File: config.mk
export PLATFORM = ihp-sg13g2
export DESIGN_NAME = spi_frame_engine
export DESIGN_NICKNAME = d
export VERILOG_FILES = /design/src/rtl/spi_frame_engine.sv
export SDC_FILE = /design/constraint.sdc
export NUM_CORES = 1
export LEC_CHECK = 0
export BUFFER_PORTS_ARGS = -buffer_cell sg13g2_buf_2
export CAP_MARGIN = 20
export CORE_ASPECT_RATIO = 0.8
export CORE_MARGIN = 20
export CORE_UTILIZATION = 60
export CTS_BUF_LIST = sg13g2_buf_16
export CTS_CLUSTER_DIAMETER = 120
export DETAILED_ROUTE_END_ITERATION = 12
export PLACE_DENSITY = 0.85
export RECOVER_POWER = 50
export SLEW_MARGIN = 30
export SYNTH_ARGS = -nofsm -noshare
export SYNTH_HDL_FRONTEND = slang
export SYNTH_SLANG_ARGS = --single-unit
export TNS_END_PERCENT = 30
File: constraint.sdc
create_clock -name spi_clk -period 1.8 [get_ports spi_clk]
set_input_delay 0 -clock spi_clk [delete_from_list [all_inputs] [get_ports spi_clk]]
set_output_delay 0 -clock spi_clk [all_outputs]
set_load 0.05 [all_outputs]
File: src/rtl/spi_frame_engine.sv
// spi_frame_engine: bit-level mode-3 SPI master for the ADXL345 path.
// Takes one command word per start/done handshake and runs one framed,
// MSB-first transfer. SPI_CLK is the phase-shifted spi_clk_out, gated
// open only while bits are being shifted. The gate register updates on
// spi_clk rising edges, at a point where spi_clk_out is still high, so
// opening or closing the gate never produces a runt pulse.
module spi_frame_engine #(
   parameter int TX_WIDTH = 16,
   parameter int RX_WIDTH = 8,
   parameter int CS_SETUP = 1,
   parameter int CS_HOLD  = 1,
   parameter int CS_IDLE  = 2
) (
   input  logic                spi_clk,
   input  logic                reset_n,
   input  logic                spi_clk_out,
   input  logic [TX_WIDTH-1:0] data_tx,
   input  logic                start,
   output logic                done,
   output logic [RX_WIDTH-1:0] data_rx,
   output logic                busy,
   output logic                SPI_SDI,
   input  logic                SPI_SDO,
   output logic                SPI_CSN,
   output logic                SPI_CLK
);

   localparam int BIT_W   = (TX_WIDTH > 1) ? $clog2(TX_WIDTH) : 1;
   localparam int MAX_SH  = (CS_SETUP > CS_HOLD) ? CS_SETUP : CS_HOLD;
   localparam int CNT_MAX = (MAX_SH > CS_IDLE) ? MAX_SH : CS_IDLE;
   localparam int CNT_W   = (CNT_MAX > 0) ? $clog2(CNT_MAX + 1) : 1;

   localparam logic [BIT_W-1:0] LAST_BIT  = BIT_W'(TX_WIDTH - 1);
   localparam logic [BIT_W-1:0] BIT_ONE   = BIT_W'(1);
   localparam logic [CNT_W-1:0] CNT_ONE   = CNT_W'(1);
   localparam logic [CNT_W-1:0] CNT_SETUP = CNT_W'(CS_SETUP);
   localparam logic [CNT_W-1:0] CNT_HOLD  = CNT_W'(CS_HOLD);
   localparam logic [CNT_W-1:0] CNT_IDLE  = CNT_W'(CS_IDLE);

   typedef enum logic [2:0] {
      IDLE,
      SETUP,
      SHIFT,
      HOLD,
      DONE,
      GAP
   } state_t;

   state_t              state;
   logic [TX_WIDTH-1:0] tx_shift;
   logic [RX_WIDTH-1:0] rx_shift;
   logic [RX_WIDTH-1:0] rx_next;
   logic [BIT_W-1:0]    bit_cnt;
   logic [CNT_W-1:0]    cnt;
   logic                gate_en;

   // Next content of the receive shifter with the current SDO bit appended
   generate
      if (RX_WIDTH == 1) begin : g_rx_single
         assign rx_next = SPI_SDO;
      end else begin : g_rx_multi
         assign rx_next = {rx_shift[RX_WIDTH-2:0], SPI_SDO};
      end
   endgenerate

   // Serial clock: forced high whenever the gate is closed
   assign SPI_CLK = spi_clk_out | ~gate_en;

   // Frame sequencer: chip select framing, bit shifting and handshake
   always_ff @(posedge spi_clk or negedge reset_n) begin
      if (!reset_n) begin
         state    <= IDLE;
         tx_shift <= '0;
         rx_shift <= '0;
         data_rx  <= '0;
         bit_cnt  <= '0;
         cnt      <= '0;
         gate_en  <= 1'b0;
         SPI_CSN  <= 1'b1;
         SPI_SDI  <= 1'b1;
         done     <= 1'b0;
         busy     <= 1'b0;
      end else begin
         case (state)
            IDLE: begin
               if (start) begin
                  busy    <= 1'b1;
                  SPI_CSN <= 1'b0;
                  if (CS_SETUP == 0) begin
                     SPI_SDI  <= data_tx[TX_WIDTH-1];
                     tx_shift <= data_tx << 1;
                     gate_en  <= 1'b1;
                     bit_cnt  <= '0;
                     state    <= SHIFT;
                  end else begin
                     tx_shift <= data_tx;
                     cnt      <= CNT_SETUP;
                     state    <= SETUP;
                  end
               end
            end
            SETUP: begin
               if (cnt == CNT_ONE) begin
                  SPI_SDI  <= tx_shift[TX_WIDTH-1];
                  tx_shift <= tx_shift << 1;
                  gate_en  <= 1'b1;
                  bit_cnt  <= '0;
                  state    <= SHIFT;
               end else begin
                  cnt <= cnt - CNT_ONE;
               end
            end
            SHIFT: begin
               rx_shift <= rx_next;
               if (bit_cnt == LAST_BIT) begin
                  data_rx <= rx_next;
                  gate_en <= 1'b0;
                  SPI_SDI <= 1'b1;
                  if (CS_HOLD == 0) begin
                     SPI_CSN <= 1'b1;
                     done    <= 1'b1;
                     state   <= DONE;
                  end else begin
                     cnt   <= CNT_HOLD;
                     state <= HOLD;
                  end
               end else begin
                  SPI_SDI  <= tx_shift[TX_WIDTH-1];
                  tx_shift <= tx_shift << 1;
                  bit_cnt  <= bit_cnt + BIT_ONE;
               end
            end
            HOLD: begin
               if (cnt == CNT_ONE) begin
                  SPI_CSN <= 1'b1;
                  done    <= 1'b1;
                  state   <= DONE;
               end else begin
                  cnt <= cnt - CNT_ONE;
               end
            end
            DONE: begin
               if (!start) begin
                  done <= 1'b0;
                  if (CS_IDLE == 0) begin
                     busy  <= 1'b0;
                     state <= IDLE;
                  end else begin
                     cnt   <= CNT_IDLE;
                     state <= GAP;
                  end
               end
            end
            GAP: begin
               if (cnt == CNT_ONE) begin
                  busy  <= 1'b0;
                  state <= IDLE;
               end else begin
                  cnt <= cnt - CNT_ONE;
               end
            end
            default: begin
               state <= IDLE;
            end
         endcase
      end
   end

endmodule

==> results.md <==
* Rows at 18
* Initial DRC count at 68
* Share of post-route cells with drive strength above 1 at 0.121
* Combinational Power Share at 0.324
* RSZ-0062 raised after global routing: false
* Min-delay worst type: input pin to flop
* Leakage at 131 nW
* Register share of total power at 0.461
* Fin. max-slew vios at 0
* Initial antenna violation count at 0
* DR pass1 iterations at 4
* Crit path capture type: flop
* Worst slew pin tran at about 0.47 ns
* Post-CTS Setup Repair Bufs at 0
* Reg-to-Reg Start: cnt[0]$_DFFE_PN0P_
* Post-CTS resize count at 0
* Setup crit start kind: flop
* Clk buf depth at 2
* Antenna cell count at 0
* Via-to-Cell Ratio at approximately 6.7
* Int Pwr at between 3 and 4 mW
* Worst setup path endpoint: tx_shift[4]$_DFFE_PN0P_
* I/O Buffers at 33
* Max-fanout violation count at 0
* Cell Area, Synth at between 0.003 and 0.004 sq mm
* Area of the core at a little over 0.006 sq mm
* Outcome: completed
* Final worst path period need at approximately 1.4 ns
* Critical path data required time at 1.84 ns
* Vias after detailed routing at between 1500 and 2000
* Die height at ~110 microns
* P_sw at between 1 and 1.5 mW
* Clock power frac at 0.215
* Worst Skew at between 0.002 and 0.0025 ns
* R2R setup slack at 0.42 ns
* Number of max-cap violations at 0
* Total routed wirelength at 6.96 mm
* Syn avg cell area at 21.3 sq um
* Metal4 WL at roughly 340 microns
* Vias in the first global route at about 1600
* Max Clk Rate at roughly 730 MHz
* Routability Congestion at around 0.52
* Maximum vdd drop at about 7 mV
* Synth Warn # at 1
* Wl on Metal2 at about 3.8 mm
* Clk root buf: buf_16
* Area Growth Syn to Fin at 16.8%
* Post-route DRC at 0
* Worst EP arrival at approximately 1.4 ns
* Skew-Pair Late Insertion Delay at ~0.16 ns
* Sw frac at 0.268
* CTS Sinks at 45
* Metal3 routed WL at 2.83 mm
* Relative slew margins at 0.814
* Initial core utilization at 0.647
* Post-Place Setup Slack at roughly 0.45 ns
* Wire per inst at between 20 and 30 microns
* WS Path Type: flop to flop
* Fin nets at between 200 and 300
* Top post-synthesis cells by area: dfrbpq_1 (55%), mux2_1 (21%), a21oi_1 (2.5%)
* GRT overflow at 0
* Reg2Reg Depth at 5
* Die W at 131 microns
* CTS tree: done
* Yosys top cell area share at 0.552
* # IOs at 34
* Sequential share of the synthesized area at 0.552
* Final Setup Violations at 0
* Critical R2R Capture: tx_shift[4]$_DFFE_PN0P_
* GRT Overall Usage at 0.0688
* Largest fanout on the critical path at 7
* Worst setup startpoint: cnt[0]$_DFFE_PN0P_
* Dpl hpwl at about 5.5 mm
* Hold_buf cts at 0
* Global-route wire length before repair at between 10 and 15 mm
* Clock slew at reported path FFs at roughly 0.02 ns
* Period utilization at 0.766
* Final setup margin at about 0.42 ns
* Die ar. at between 0.01 and 0.015 sq mm
* Setup TNS at 0 ns
* Mapped Nets at approximately 210
* H-Tree Depth at 3
* Fillers at 250
* Cell taking the most area after synthesis: dfrbpq_1
* Synth cell types at 27
* Post-DRT Antenna Nets at 0
* Power density over the cells at 1030 mW/mm^2
* TritonCTS Buffers at 9
* Hold Fails Final Rpt at 0
* Tap Cells at 0
* Cells after synthesis at around 190
* Largest net degree at the start of global routing at 9
* Yosys reg bits at between 40 and 50
==> per-stage QoR <==
stage               utilization  total power [mW]  std cells  hold slack, ns  instance area, sq um
finish                    0.755              4.80        240          0.0440                  4660
global route              0.755              5.00        240          0.0395                  4660
CTS                       0.760              4.83        240          0.0335                  4690
detailed placement        0.691              3.79        228           0.203                  4260
global placement          0.691              3.67        228           0.200                  4260
floorplan                     -              3.55        187          0.0970                  3990
==> Yosys cell counts <==
master / instances
buf_2: 4
nor2b_1: 6
a21o_1: 1
a22oi_1: 2
nand4_1: 3
and4_1: 3
nor3_1: 1
a221oi_1: 3
buf_8: 2
buf_4: 1
nor4_1: 1
nand3_1: 8
buf_16: 1
o21ai_1: 11
and2_1: 1
xor2_1: 1
a21oi_1: 11
nand2b_1: 7
nor2_1: 5
a21oi_2: 1
nand3b_1: 2
dfrbpq_1: 45
buf_1: 2
or2_1: 1
mux2_1: 47
nand2_1: 6
inv_1: 11
==> power by group through the flow <==
| stage | clock [mW] | sequential [mW] | combinational, mW |
|---|---|---|---|
| after floorplan | 0 | 2.29 | 1.26 |
| after detailed placement | 0 | 2.22 | 1.57 |
| after global placement | 0 | 2.19 | 1.48 |
| after CTS | 1.04 | 2.21 | 1.58 |
| final | 1.03 | 2.21 | 1.55 |
| after global routing | 1.09 | 2.25 | 1.66 |
==> flip-flops by register name (all words and copies together) (netlist names), 2 cells and up <==
name	count
state	3
cnt	2
tx_shift	16
bit_cnt	4
rx_shift	7
data_rx	8
==> final cells by class <==
class | instances | area [sq um] | area share
Clock inverter | 3 | 16.3 | 0.00350
Multi-Input combinational cell | 121 | 1570 | 0.337
Inverter | 11 | 59.9 | 0.0128
Clock buffer | 9 | 408 | 0.0875
Sequential cell | 45 | 2200 | 0.473
Timing Repair Buffer | 51 | 405 | 0.0868
==> per-layer routing <==
metal   part of all wire  track usage
Metal5            0.0043            0
Metal4             0.048      0.00589
Metal3              0.41       0.0965
Metal2              0.54        0.187
==> worst min path at each step <==
stage	startpoint	endpoint	depth (start not counted)
3_3_place_gp	SPI_SDO	rx_shift[0]$_DFFE_PN0P_	2
2_1_floorplan	reset_n	SPI_CSN$_DFFE_PN1P_	0
6_report	SPI_SDO	rx_shift[0]$_DFFE_PN0P_	2
4_1_cts	SPI_SDO	rx_shift[0]$_DFFE_PN0P_	2
3_5_place_dp	SPI_SDO	rx_shift[0]$_DFFE_PN0P_	2
5_1_grt	SPI_SDO	rx_shift[0]$_DFFE_PN0P_	2
==> cell families after synthesis <==
logic type,count (synthesis),share of synthesized area
mux,47,0.214
flops,45,0.552
xor+xnor,1,0.00364
compound gates,29,0.0732
simple gates,44,0.103
buf+inv,21,0.0545
==> critical path, cell delays in order, from the launching register on <==
cell and delay, ns:
dfrbpq_1 0.23, nand3b_1 0.25, nand3_1 0.10, nand3_1 0.26
buf_1 0.23, mux2_1 0.18
==> layout by cell type, fill, tap and decap left out <==
cell type | Yosys | layout
xor2_1 | 1 | 1
a221oi_1 | 3 | 3
buf_2 | 4 | 19
nand3_1 | 8 | 8
nor2_1 | 5 | 5
buf_16 | 1 | 9
nand3b_1 | 2 | 2
nor2b_1 | 6 | 6
o21ai_1 | 11 | 11
dfrbpq_1 | 45 | 45
a21o_1 | 1 | 1
a21oi_2 | 1 | 1
inv_1 | 11 | 14
and2_1 | 1 | 1
a22oi_1 | 2 | 2
nand2_1 | 6 | 6
nand4_1 | 3 | 3
and4_1 | 3 | 3
nand2b_1 | 7 | 7
nor3_1 | 1 | 1
nor4_1 | 1 | 1
a21oi_1 | 11 | 11
mux2_1 | 47 | 47
or2_1 | 1 | 1
buf_1 | 2 | 32
Power figures use the tool's default switching activity.
